==> config.mk <==
export PLATFORM = asap7
export DESIGN_NAME = lrelu_cfg_writer
export DESIGN_NICKNAME = d
export VERILOG_FILES = /design/src/rtl/lrelu_cfg_writer.sv
export SDC_FILE = /design/constraint.sdc
export NUM_CORES = 1
export LEC_CHECK = 0
export ABC_AREA = 1
export BUFFER_PORTS_ARGS = -buffer_cell BUFx2_ASAP7_75t_R
export CAP_MARGIN = 10
export CORE_MARGIN = 1.2
export CORE_UTILIZATION = 30
export CORNER = TC
export CTS_BUF_LIST = BUFx16f_ASAP7_75t_R
export DETAILED_ROUTE_END_ITERATION = 10
export GPL_TIMING_DRIVEN = 0
export SLEW_MARGIN = 20
export SYNTH_ARGS = -nofsm -noshare
export SYNTH_HDL_FRONTEND = slang
export SYNTH_SLANG_ARGS = --single-unit
export TNS_END_PERCENT = 20
==> constraint.sdc <==
# times in ps, capacitances in fF
create_clock -name clk -period 225 [get_ports clk]
set_clock_uncertainty 5 [all_clocks]
set_input_delay 22.5 -clock clk [delete_from_list [all_inputs] [get_ports clk]]
set_output_delay 22.5 -clock clk [all_outputs]
set_load 2 [all_outputs]
==> src/rtl/lrelu_cfg_writer.sv <==
// lrelu_cfg_writer: routes LReLU config beats into D / BRAM_A / BRAM_B through one registered write stage.
// Optional framing check (s_last vs counter full) enabled by LRELU_CFG_LAST_CHECK_EN.
`ifndef KH_MAX
`define KH_MAX 3
`endif
`ifndef KW_MAX
`define KW_MAX 3
`endif
`ifndef BITS_KH
`define BITS_KH 2
`endif
module lrelu_cfg_writer #(
    parameter int KH_MAX      = `KH_MAX,
    parameter int KW_MAX      = `KW_MAX,
    parameter int WORD_WIDTH  = 16,
    parameter int BITS_KH     = `BITS_KH,
    parameter int BITS_CLR_I  = $clog2(KW_MAX/2+1),
    parameter int BITS_W_ADDR = 4
) (
    input  logic                   clk,
    input  logic                   rstn,
    input  logic                   start,
    input  logic                   s_valid,
    output logic                   s_ready,
    input  logic [WORD_WIDTH-1:0]  s_data,
    input  logic                   s_last,
    output logic                   cnt_en,
    input  logic [1:0]             w_sel,
    input  logic [BITS_CLR_I-1:0]  clr_i,
    input  logic [BITS_KH-1:0]     mtb,
    input  logic [BITS_W_ADDR-1:0] w_addr,
    input  logic                   full,
    output logic [WORD_WIDTH-1:0]  wr_data,
    output logic                   d_we,
    output logic                   a_we,
    output logic [BITS_W_ADDR-1:0] a_addr,
    output logic                   b_we,
    output logic [BITS_CLR_I-1:0]  b_clr_i,
    output logic [BITS_KH-1:0]     b_mtb,
    output logic [BITS_W_ADDR-1:0] b_addr,
    output logic                   busy,
    output logic                   done,
    output logic                   err
);
    typedef enum logic [1:0] {IDLE, LOAD, DONE} state_t;
    state_t state;
    wire [63:0] unused_params = {KH_MAX, KW_MAX};
    assign s_ready = state == LOAD && w_sel != 2'd0;
    assign cnt_en  = s_valid && s_ready;
    assign busy    = state == LOAD;
    assign done    = state == DONE;
    always_ff @(posedge clk or negedge rstn) begin
        if (!rstn) begin
            state   <= IDLE;
            wr_data <= '0;
            d_we    <= 1'b0;
            a_we    <= 1'b0;
            b_we    <= 1'b0;
            a_addr  <= '0;
            b_clr_i <= '0;
            b_mtb   <= '0;
            b_addr  <= '0;
        end else begin
            d_we <= cnt_en && w_sel == 2'd1;
            a_we <= cnt_en && w_sel == 2'd2;
            b_we <= cnt_en && w_sel == 2'd3;
            if (cnt_en) wr_data <= s_data;
            if (cnt_en && w_sel == 2'd2) a_addr <= w_addr;
            if (cnt_en && w_sel == 2'd3) begin
                b_clr_i <= clr_i;
                b_mtb   <= mtb;
                b_addr  <= w_addr;
            end
            case (state)
                IDLE:    if (start) state <= LOAD;
                LOAD:    if (cnt_en && full) state <= DONE;
                default: state <= IDLE;
            endcase
        end
    end
`ifdef LRELU_CFG_LAST_CHECK_EN
    // Early last and missing last both flag; the load itself is never cut short.
    always_ff @(posedge clk or negedge rstn) begin
        if (!rstn) err <= 1'b0;
        else if (state == IDLE && start) err <= 1'b0;
        else if (cnt_en && s_last != full) err <= 1'b1;
    end
`else
    wire unused_last = s_last;
    assign err = 1'b0;
`endif
endmodule

# Yosys cells after proc, flatten, opt, wreduce, memory -nomap -nowiden
# Index checks and enable logic that the tools add are counted.
dict set report word_totals {
  inputBits 31
  wordCells 28
  register_bits 32
  output_inout_bits 35
}
dict set report op_classes {
  n_eq_ne 7
  n_mux 3
  n_reduce_logical 9
}
# operator count
set ops {}
lappend ops {{$eq A2 B2 Y1 const B} 3}
lappend ops {{$logic_and A1 B1 Y1} 6}
lappend ops {{$eq A2 B1 Y1 const B} 2}
lappend ops {{$mux W2} 2}
lappend ops {{$pmux W2 S2} 1}
lappend ops {{$logic_not A2 Y1} 1}
lappend ops {{$ne A2 B1 Y1 const B} 1}
lappend ops {{$ne A2 B2 Y1 const B} 1}
lappend ops {{$reduce_and A2 Y1} 1}
lappend ops {{$reduce_bool A2 Y1} 1}

# Depth between registers and ports, before layout
# Gate-level depths: netlist of the first run.
dict set report depth {
  word_depth 6
  ltp_mapped 8
  mapped_depth_nobuf 5
}

# Worst setup path before layout of the first run
# OpenSTA, ideal clock, no wires.
dict set report synth_path {
  path_kind {register to register}
  from {register state[0]}
  to {register b_addr[0]}
  stages_incl_launch_ff 7
  path_slack_ps -3.8
  path_buffers 2
  setup_time_ps 22.7
  synth_period_minus_slack_ps 228.8
  arrival_time_ps 201.1
  required_ps 197.3
  cell_sequence {DFFASRHQNx1 INVx1 AND4x1 BUFx3 BUFx4f NAND3x1 NAND2x1}
}
dict set report synth_via {
  elab_chain_cells 4
}
# element line
set synth_rtl {}
lappend synth_rtl {{from (decl)} 46} ;# state_t state;
lappend synth_rtl {{from (signal assigned)} 54} ;# state <= IDLE;
lappend synth_rtl {{from (signal assigned)} 75} ;# IDLE: if (start) state <= LOAD;
lappend synth_rtl {{from (signal assigned)} 76} ;# LOAD: if (cnt_en && full) state <= DONE;
lappend synth_rtl {{$eq A2 B1 Y1} 48} ;# assign s_ready = state == LOAD && w_sel != 2'd0;
lappend synth_rtl {{$logic_and A1 B1 Y1} 48}
lappend synth_rtl {{$logic_and A1 B1 Y1} 49} ;# assign cnt_en = s_valid && s_ready;
lappend synth_rtl {{$logic_and A1 B1 Y1} 69} ;# if (cnt_en && w_sel == 2'd3) begin
lappend synth_rtl {{to (signal assigned)} 72} ;# b_addr <= w_addr;
lappend synth_rtl {{to (decl)} 40} ;# output logic [BITS_W_ADDR-1:0] b_addr,
# Every way passes these cells.
# A chain may end at the register's enable or synchronous reset.

# Final worst setup path of the first run
dict set report layout_path {
  from {register state[1]}
  to {output cnt_en}
}
dict set report layout_via {
  elab_chain_cells 3
}
# element line
set layout_rtl {}
lappend layout_rtl {{$eq A2 B1 Y1} 48}
lappend layout_rtl {{$logic_and A1 B1 Y1} 48}
lappend layout_rtl {{$logic_and A1 B1 Y1} 49}
lappend layout_rtl {{to (decl)} 27} ;# output logic cnt_en,
# Every way passes these cells.

==> flow_metrics.py, run 1 <==
metrics = {
    "setup_path": {
        "startpoint_type": "flop",
        "path_max_fanout": 2,
        "rr_worst_depth": 8,
        "r2r_slack_ps": -5,
        "required_ps": 198,
        "end_kind": "output pin",
        "path_class": "reg -> out",
        "cp.arrival_ps": 207,
    },
    "synthesis": {
        "synth-seq-area-share_pct": 48.7,
        "yosysWarningCount": 1,
        "yosys_most_used_dff": "DFFASRHQNx1",
        "synth_seq_cells": 32,
        "async_flop_share_pct": 100,
        "netlist-cell-type-count": 23,
        "ys_top_cells_by_area": "DFFASRHQNx1 (49%), NAND2x1 (9.8%), INVx1 (8.3%), OAI21x1 (7.5%), NAND3x1 (7.1%)",
        "synth_top_area_share_pct": 48.7,
        "synth.largest_area_cell": "DFFASRHQNx1",
        "syn_area_um2": 24.9,
        "postSynthCellCount": 170,
        "synth_area_per_cell_um2": 0.146,
    },
    "sta": {
        "rsz0062_at_grt": "yes",
        "finalSetupTns_ps": -57.6,
        "period_share_pct": 104,
        "drv_slew": 0,
        "fmax_ghz": 4.26,
        "tightest_slew_ps": 148,
        "timing_hold_violations_final": 0,
        "slew_headroom_pct": 53.6,
        "setup_viol": 13,
        "worst_slack_ps": -9.65,
        "min_period_ps": 235,
    },
    "die": {
        "pin_count": 66,
        "die_height_um": 11.5,
        "die_width_um": 11.5,
        "rows": 33,
        "core_region_area_um2": 80.4,
        "initial_core_util_pct": 31.0,
        "dieArea_um2": 132,
    },
    "global_routing": {
        "grt_overflow_total": 0,
        "grt_pass1_wl_um": 801,
        "grt_max_degree": 33,
        "grt_pass1_vias": 1652,
        "track_usage_pct": 4.71,
    },
    "detailed_routing": {
        "drt_wl_total_um": 489,
        "vias_per_cell": 4.79,
        "route.m4.wl_um": 47,
        "wl_m2_um": 196,
        "drcViolationCount": 0,
        "ant_nets": 0,
        "drt-initial-drc-count": 13,
        "route.vias.total": 1639,
        "wire_per_inst_um": 1.43,
        "wl_m3_um": 219,
        "firstDrtPassIters": 3,
    },
    "layout": {
        "regArea_um2": 12.1,
        "mostFrequentLayoutCell": "BUFx2",
        "num_antenna_cells": 0,
        "multi_input_area_um2": 8.94,
        "syn_to_final_growth_pct": 42.6,
        "layout_common_cells": "BUFx2 (64), INVx1 (47), DFFASRHQNx1 (32), TIEHIx1 (32), NAND2x1 (28)",
        "final_net_count": 306,
        "fill_cells": 441,
        "drive_gt1_share_pct": 34.1,
    },
    "cts": {
        "clock_sinks": 32,
        "clockBufferDepth": 2,
        "numCtsBuffers": 5,
        "path_clk_slew_ps": 10,
        "htree_levels": 2,
        "cts_tree": "done",
        "cts_root_buf": "BUFx16f",
        "insertion_delay_ps": 39,
    },
    "pwr": {
        "ir_drop_uv": 5430,
        "leakagePower_nw": 25.8,
        "power_per_cell_area_nw_per_um2": 26300,
    },
    "placement": {
        "hpwlAfterDp_um": 373,
        "pre_cts_slack_ps": -15.1,
        "portBuffers": 62,
        "routabilityCongestion": 0.481,
    },
    "run_status": {
        "violations": "negative setup slack",
        "status": "finished with violations",
    },
    "run": {
        "max_cap_viol_count": 0,
    },
    "hold_path": {
        "holdCritPathClass": "in -> reg",
        "hold_path_depth": 3,
    },
}
-- metal layers --
layer | GRT usage [%] | share of wire, %
M2 | 10.1 | 40
M3 | 8.69 | 45
M4 | 2.53 | 9.6
M5 | 1.87 | 5.3
M6 | 0 | 0
M7 | 0 | 0
-- worst max-delay path, cell delays in order (launching register included) --
cell,delay [ps]
DFFASRHQNx1,61
INVx2,15
NOR2x2,12
AND3x1,28
BUFx6f,20
BUFx12f,16
BUFx6f,15
-- cell families (layout without fill, tap and decap cells) --
logic type      Yosys count  after routing  share of synthesized area, %
compound gates           28             28                          13.6
buf+inv                  58            133                          15.5
flops                    32             32                          48.7
other cells               2             33                         0.351
simple gates             50             50                          21.8
-- stage by stage --
stage / power (mW) / instances / instance area [um2] / hold WS, ps / util (%)
finish: 0.934 / 342 / 35.5 / 0.836 / 44.2
global route: 0.973 / 342 / 35.5 / 0.220 / 44.2
CTS: 0.941 / 341 / 35.2 / 0.232 / 43.8
detailed placement: 0.691 / 329 / 32.7 / 42.7 / 40.7
global placement: 0.687 / 329 / 32.7 / 42.5 / 40.7
floorplan: 0.565 / 201 / 26.2 / -3.66 / -
-- registers in the layout, indices dropped and copies added, names as in the netlist --
name and flops:
b_mtb 2, d_we 1, b_clr_i 1, wr_data 16, b_we 1, b_addr 4
a_we 1, state 2, a_addr 4
-- Yosys cell counts (2+ instances only) --
| cell type | count |
|---|---|
| BUFx2 | 2 |
| AOI21x1 | 11 |
| INVx1 | 47 |
| AND3x1 | 2 |
| AND2x2 | 2 |
| DFFASRHQNx1 | 32 |
| NAND2x2 | 2 |
| BUFx4f | 2 |
| OAI21x1 | 16 |
| NAND3x1 | 11 |
| NAND2x1 | 28 |
| BUFx12f | 4 |
-- path summary, 6_finish.rpt --
kind / startpoint / end
setup / recovery: state[1]$_DFFE_PN0P_ / cnt_en
hold / removal: s_data[15] / wr_data[15]$_DFFE_PN0P_
min in group asynchronous: rstn / wr_data[0]$_DFFE_PN0P_
max in group asynchronous: rstn / state[1]$_DFFE_PN0P_
hold reg to reg: wr_data[9]$_DFFE_PN0P_ / wr_data[9]$_DFFE_PN0P_
setup reg to reg: state[1]$_DFFE_PN0P_ / wr_data[13]$_DFFE_PN0P_
-- final cells by class --
class,instances,area share [%]
multi-input cells,78,25.2
repair buffers,67,14.3
inverters,48,6.28
plain buffers,10,5.67
flip-flops and latches,32,34.2
clock buffers,5,4.52
tie cells,33,4.07
clock inverters,3,0.411
well taps,66,5.42
-- repair_timing --
| action | 4_1_cts | 5_1_grt |
|---|---|---|
| setup buffers | 4 | 0 |
| resized for setup | 11 | 2 |
| hold endpoints to repair | 0 | 1 |
| endpoints found under the setup margin | 27 | 26 |
| pin swaps | 1 | 6 |
| hold buffers | 0 | 1 |
-- where the power goes --
group          total, mW  switching [mW]  internal, mW
clock              0.228          0.0722         0.156
sequential         0.325          0.0577         0.267
combinational      0.381           0.201         0.180
total              0.934           0.331         0.603
Note: power is estimated with default switching activity, not from simulation.
==> inputs of run 2 (changes only) <==
--- a/config.mk
+++ b/config.mk
@@ -6,13 +6,12 @@
 export NUM_CORES = 1
 export LEC_CHECK = 0
 export ABC_AREA = 1
-export BUFFER_PORTS_ARGS = -buffer_cell BUFx2_ASAP7_75t_R
 export CAP_MARGIN = 10
-export CORE_MARGIN = 1.2
 export CORE_UTILIZATION = 30
 export CORNER = TC
 export CTS_BUF_LIST = BUFx16f_ASAP7_75t_R
 export DETAILED_ROUTE_END_ITERATION = 10
+export DONT_BUFFER_PORTS = 1
 export GPL_TIMING_DRIVEN = 0
 export SLEW_MARGIN = 20
 export SYNTH_ARGS = -nofsm -noshare
==> run 2 against run 1 <==
  * The flow still finishes with violations (negative setup slack)
  * Design area shrank 2.6%
  * Wire length shrank 1.8%
  * Final cell count shrank 6.4%
  * Global-route usage grew 0.15 points
  * Worst hold slack is essentially flat
  * Sequential cell count is the same
  * Die area shrank 6.8%
  * Clock power is essentially flat
  * Via count shrank 0.55%
  * Highest routed layer unchanged
==> flow_metrics.py, run 2 (synthesis results as in run 1) <==
metrics = {
    "cts": {
        "clock_sinks": 32,
        "path_clk_slew_ps": 9,
        "htree_levels": 2,
        "insertion_delay_ps": 39,
        "clockBufferDepth": 2,
        "cts_root_buf": "BUFx16f",
        "cts_tree": "done",
        "numCtsBuffers": 5,
    },
    "detailed_routing": {
        "route.top_layer_used": "M5",
        "firstDrtPassIters": 2,
        "wl_m3_um": 232,
        "drt-initial-drc-count": 15,
        "wire_per_inst_um": 1.50,
        "vias_per_cell": 5.09,
        "wl_m2_um": 168,
        "drt_wl_total_um": 480,
        "route.vias.total": 1630,
        "drcViolationCount": 0,
        "ant_nets": 0,
        "route.m4.wl_um": 47,
    },
    "layout": {
        "fill_cells": 412,
        "reg_top3": "wr_data x16, a_addr x4, b_addr x4",
        "layout_common_cells": "INVx1 (46), BUFx2 (38), DFFASRHQNx1 (32), TIEHIx1 (32), NAND2x1 (21)",
        "num_antenna_cells": 0,
        "top_register": "wr_data",
        "syn_to_final_growth_pct": 39.0,
        "final_net_count": 285,
        "mostFrequentLayoutCell": "INVx1",
        "drive_gt1_share_pct": 31.1,
        "largest_reg_flops": 16,
        "fin_util_pct": 42.8,
    },
    "sta": {
        "rsz0062_at_grt": "yes",
        "min_period_ps": 237,
        "tightest_slew_ps": 145,
        "timing_hold_violations_final": 0,
        "finalSetupTns_ps": -159,
        "period_share_pct": 105,
        "fmax_ghz": 4.22,
        "whs_ps": 0.796,
        "worst_slack_ps": -12.0,
        "drv_slew": 0,
        "setup_viol": 29,
        "slew_headroom_pct": 54.6,
    },
    "global_routing": {
        "grt_pass1_wl_um": 748,
        "track_usage_pct": 4.85,
        "grt_pass1_vias": 1672,
        "grt_max_degree": 33,
        "grt_overflow_total": 0,
    },
    "setup_path": {
        "path_max_fanout": 5,
        "cp.arrival_ps": 210,
        "startpoint_type": "flop",
        "worst-path-buf-inv": 3,
        "path_delay_family": "flip-flops",
        "slowest_stage": "DFFASRHQNx1",
        "rr_worst_depth": 8,
        "required_ps": 198,
        "cp_slowest_stage_delay_ps": 62,
        "crit_chain": "INVx2 -> NOR2x2 -> AND3x1 -> BUFx6f -> BUFx12f",
        "path_depth": 5,
        "path_class": "reg -> out",
        "end_kind": "output pin",
    },
    "pwr": {
        "ir_drop_uv": 5030,
        "leakagePower_nw": 25.6,
        "power_per_cell_area_nw_per_um2": 25400,
    },
    "placement": {
        "hpwlAfterDp_um": 334,
        "routabilityCongestion": 0.524,
        "portBuffers": 0,
    },
    "die": {
        "rows": 33,
        "pin_count": 66,
        "die_height_um": 11.1,
        "initial_core_util_pct": 30.8,
        "dieArea_um2": 123,
        "core_region_area_um2": 80.8,
        "die_width_um": 11.1,
    },
    "run_status": {
        "violations": "negative setup slack",
        "status": "finished with violations",
    },
    "run": {
        "max_cap_viol_count": 0,
    },
    "hold_path": {
        "holdCritPathClass": "in -> reg",
        "hold_path_depth": 3,
    },
}
-- run 2: changes by cell type in the layout (fill, tap and decap cells not counted), moves of 2 or more --
| cell | change |
|---|---|
| BUFx12f | +2 |
| NAND2x1 | -7 |
| BUFx2 | -26 |
| BUFx3 | +3 |
| NAND2x2 | +7 |
-- run 2: timing repair --
action	in CTS	in global routing
setup endpoints to repair	31	27
resized for setup	8	11
pin swaps	4	7
gates cloned	0	2
endpoints found under the hold margin	62	1
setup buffers	4	4
hold buffers	35	1
-- run 2: worst paths after layout --
kind	startpoint	end	slack (ps)
min in group asynchronous	rstn	b_mtb[0]$_DFFE_PN0P_	3
worst max register to register	state[1]$_DFFE_PN0P_	wr_data[1]$_DFFE_PN0P_	-10
worst min-delay path	s_data[0]	wr_data[0]$_DFFE_PN0P_	0.8
worst max-delay path	state[1]$_DFFE_PN0P_	cnt_en	-12
max in group asynchronous	rstn	wr_data[13]$_DFFE_PN0P_	179
worst min register to register	wr_data[12]$_DFFE_PN0P_	wr_data[12]$_DFFE_PN0P_	51
-- run 2: worst reg2reg max path, stage by stage (launching register included) --
cell and delay (ps):
DFFASRHQNx1 62, INVx2 16, NOR2x2 19, AND3x1 31, BUFx6f 22, BUFx12f 20, BUFx12f 21, NAND2x2 11
OAI21x1 7
-- run 2: cell type report --
cell class | instances | area [um2] | share of cell area, %
Multi-Input combinational cell | 78 | 9.21 | 26.6
Timing Repair Buffer | 46 | 3.92 | 11.3
Inverter | 48 | 2.23 | 6.45
Clock inverter | 2 | 0.102 | 0.295
Clock buffer | 5 | 1.60 | 4.64
Sequential cell | 32 | 12.1 | 35.1
Tie cell | 33 | 1.44 | 4.17
Tap cell | 66 | 1.92 | 5.56
Buffer | 10 | 2.01 | 5.82
-- run 2: power by group --
| part | total (mW) | internal [mW] | leakage [nW] | switching, mW |
|---|---|---|---|---|
| clock | 0.225 | 0.155 | 2.63 | 0.0700 |
| sequential | 0.325 | 0.267 | 5.40 | 0.0580 |
| combinational | 0.328 | 0.137 | 17.6 | 0.191 |
-- run 2: metrics by stage --
stage | area (um2) | setup slack (ps) | power, mW | std cells
2_1_floorplan | 26.2 | -3.83 | 0.565 | 201
5_1_grt | 34.6 | -17.0 | 0.911 | 320
6_report | 34.6 | -12.0 | 0.878 | 320
3_3_place_gp | 28.2 | -17.0 | 0.591 | 267
3_5_place_dp | 28.2 | -18.0 | 0.595 | 267
4_1_cts | 33.2 | -12.2 | 0.859 | 313
-- run 2: routing by layer --
layer | GRT usage [%] | up-vias
M7 | 0 | -
M6 | 0 | 0
M5 | 2.63 | 0
M4 | 2.43 | 42
M3 | 9.84 | 104
M2 | 8.90 | 856
M1 | - | 628
==> inputs of run 3 (changes only) <==
--- a/config.mk
+++ b/config.mk
@@ -7,6 +7,7 @@
 export LEC_CHECK = 0
 export ABC_AREA = 1
 export CAP_MARGIN = 10
+export CORE_ASPECT_RATIO = 2
 export CORE_UTILIZATION = 30
 export CORNER = TC
 export CTS_BUF_LIST = BUFx16f_ASAP7_75t_R
==> run 3 against run 2 <==
  * Combinational power down 3%
  * Via count down 2.5%
  * Clock power about the same
  * Design area up 0.76%
  * Final cell count up 6.9%
  * Sequential power about the same
  * Non-clock buffer count down 6
  * The run still ends with negative setup slack unresolved
  * Maximum frequency about the same
  * Critical path type unchanged
==> flow_metrics.py, run 3 (synthesis results as in run 1) <==
metrics = {
    "detailed_routing": {
        "wl_m2_um": 161,
        "route.m4.wl_um": 52,
        "drt_wl_total_um": 519,
        "wl_m3_um": 273,
        "firstDrtPassIters": 3,
        "vias_per_cell": 4.65,
        "ant_nets": 0,
        "route.vias.total": 1590,
        "route.top_layer_used": "M5",
        "drcViolationCount": 0,
        "wire_per_inst_um": 1.52,
        "drt-initial-drc-count": 10,
    },
    "cts": {
        "insertion_delay_ps": 39,
        "clockBufferDepth": 2,
        "htree_levels": 2,
        "numCtsBuffers": 5,
        "path_clk_slew_ps": 10,
        "clock_sinks": 32,
        "cts_tree": "done",
        "cts_root_buf": "BUFx16f",
    },
    "layout": {
        "mostFrequentLayoutCell": "INVx1",
        "regArea_um2": 12.1,
        "layout_common_cells": "INVx1 (45), BUFx2 (35), DFFASRHQNx1 (32), TIEHIx1 (32), NAND2x1 (21)",
        "reg_top3": "wr_data x16, a_addr x4, b_addr x4",
        "largest_reg_flops": 16,
        "fill_cells": 422,
        "num_antenna_cells": 0,
        "multi_input_area_um2": 9.21,
        "final_net_count": 279,
        "fin_util_pct": 43.1,
        "syn_to_final_growth_pct": 40.0,
        "top_register": "wr_data",
        "design_area_um2": 34.8,
        "drive_gt1_share_pct": 29.8,
    },
    "pwr": {
        "ir_drop_uv": 5430,
        "cell_internal_pwr_mw": 0.552,
        "leakagePower_nw": 24.7,
        "p_switching_mw": 0.322,
        "power_per_cell_area_nw_per_um2": 25100,
        "power_frac_comb_pct": 36.6,
        "power.share.sequential_pct": 37.3,
        "p_sw_share_pct": 36.8,
        "clkPwrFrac_pct": 26.1,
    },
    "setup_path": {
        "rr_worst_depth": 7,
        "cp.arrival_ps": 209,
        "timing.rr.end": "wr_data[13]$_DFFE_PN0P_",
        "slowest_stage": "DFFASRHQNx1",
        "path_max_fanout": 5,
        "crit_chain": "NOR2x2 -> AND3x1 -> BUFx6f -> BUFx12f",
        "path_delay_family": "flip-flops",
        "path_class": "reg -> out",
        "worst-path-buf-inv": 2,
        "end_kind": "output pin",
        "r2r_slack_ps": -11,
        "timing.rr.start": "state[0]$_DFFE_PN0P_",
        "required_ps": 198,
        "startpoint_type": "flop",
        "cp_slowest_stage_delay_ps": 70,
    },
    "sta": {
        "fmax_ghz": 4.22,
        "timing_hold_violations_final": 0,
        "slew_headroom_pct": 54.7,
        "min_period_ps": 237,
        "finalSetupTns_ps": -169,
        "period_share_pct": 105,
        "whs_ps": 0.724,
        "setup_viol": 18,
        "tightest_slew_ps": 145,
        "worst_slack_ps": -11.8,
        "rsz0062_at_grt": "yes",
        "drv_slew": 0,
    },
    "placement": {
        "dpl_cell_area_um2": 29.0,
        "pre_cts_slack_ps": -20.7,
        "hpwlAfterDp_um": 376,
        "routabilityCongestion": 0.545,
        "portBuffers": 0,
    },
    "hold_path": {
        "holdPathEnd": "wr_data[3]$_DFFE_PN0P_",
        "holdCritPathClass": "in -> reg",
        "hold_path_depth": 3,
        "hp-start": "s_data[3]",
    },
    "global_routing": {
        "grt_max_degree": 33,
        "grt_pass1_vias": 1566,
        "track_usage_pct": 5.18,
        "grt_overflow_total": 0,
        "grt_pass1_wl_um": 776,
    },
    "run_status": {
        "violations": "negative setup slack",
        "status": "finished with violations",
    },
    "die": {
        "die_width_um": 8.44,
        "pin_count": 66,
        "core_region_area_um2": 80.9,
        "rows": 47,
        "die_height_um": 14.9,
        "dieArea_um2": 126,
        "initial_core_util_pct": 30.8,
    },
    "run": {
        "max_cap_viol_count": 0,
    },
}
## run 3: per-stage QoR
stage	power, mW	instances
final	0.873	342
after global routing	0.909	342
after CTS	0.862	336
after detailed placement	0.597	295
after global placement	0.593	295
after floorplan	0.565	201
## run 3: worst register-to-register path, stage by stage, from the launching register on
cell         delay, ps
DFFASRHQNx1         70
NOR2x2              26
AND3x1              32
BUFx6f              21
BUFx6f              21
BUFx12f             20
NAND2x1             13
OAI21x1              8
## run 3: repair_timing
| item | 4_1_cts | 5_1_grt |
|---|---|---|
| hold buffers | 29 | 4 |
| gates resized for setup | 7 | 11 |
| pin swaps | 3 | 10 |
| gates cloned | 1 | 2 |
| setup buffers | 4 | 0 |
| hold endpoints to repair | 62 | 4 |
| setup endpoints to repair | 31 | 31 |
## run 3: worst max-delay path by stage
stage / end / start / cells after the start / slack [ps]
final: cnt_en / state[0]$_DFFE_PN0P_ / 4 / -12
after global routing: cnt_en / state[0]$_DFFE_PN0P_ / 4 / -19
after CTS: cnt_en / state[0]$_DFFE_PN0P_ / 4 / -13
after detailed placement: wr_data[9]$_DFFE_PN0P_ / state[1]$_DFFE_PN0P_ / 7 / -21
after global placement: wr_data[9]$_DFFE_PN0P_ / state[1]$_DFFE_PN0P_ / 7 / -19
after floorplan: b_addr[0]$_DFFE_PN0P_ / state[0]$_DFFE_PN0P_ / 6 / -4
## run 3: final cells by class
type,instances,share of cell area [%]
plain buffers,10,5.77
clock buffers,5,4.60
clock inverters,2,0.335
inverters,48,6.40
multi-input cells,78,26.4
flip-flops and latches,32,34.8
well taps,94,7.87
tie cells,33,4.14
repair buffers,40,9.62
## run 3: power by group through the flow
stage               sequential (mW)  combinational [mW]  clock [mW]
finish                        0.326               0.319       0.228
global placement              0.326               0.267           0
CTS                           0.327               0.305       0.231
global route                  0.331               0.340       0.238
floorplan                     0.322               0.243           0
detailed placement            0.329               0.268           0
## run 3: per-layer routing
layer  vias to the layer above  global-route usage, %
M2                         849                   9.02
M7                           -                      0
M6                           0                      0
M4                          36                   2.73
M1                         616                      -
M3                          89                   10.8
M5                           0                   2.76
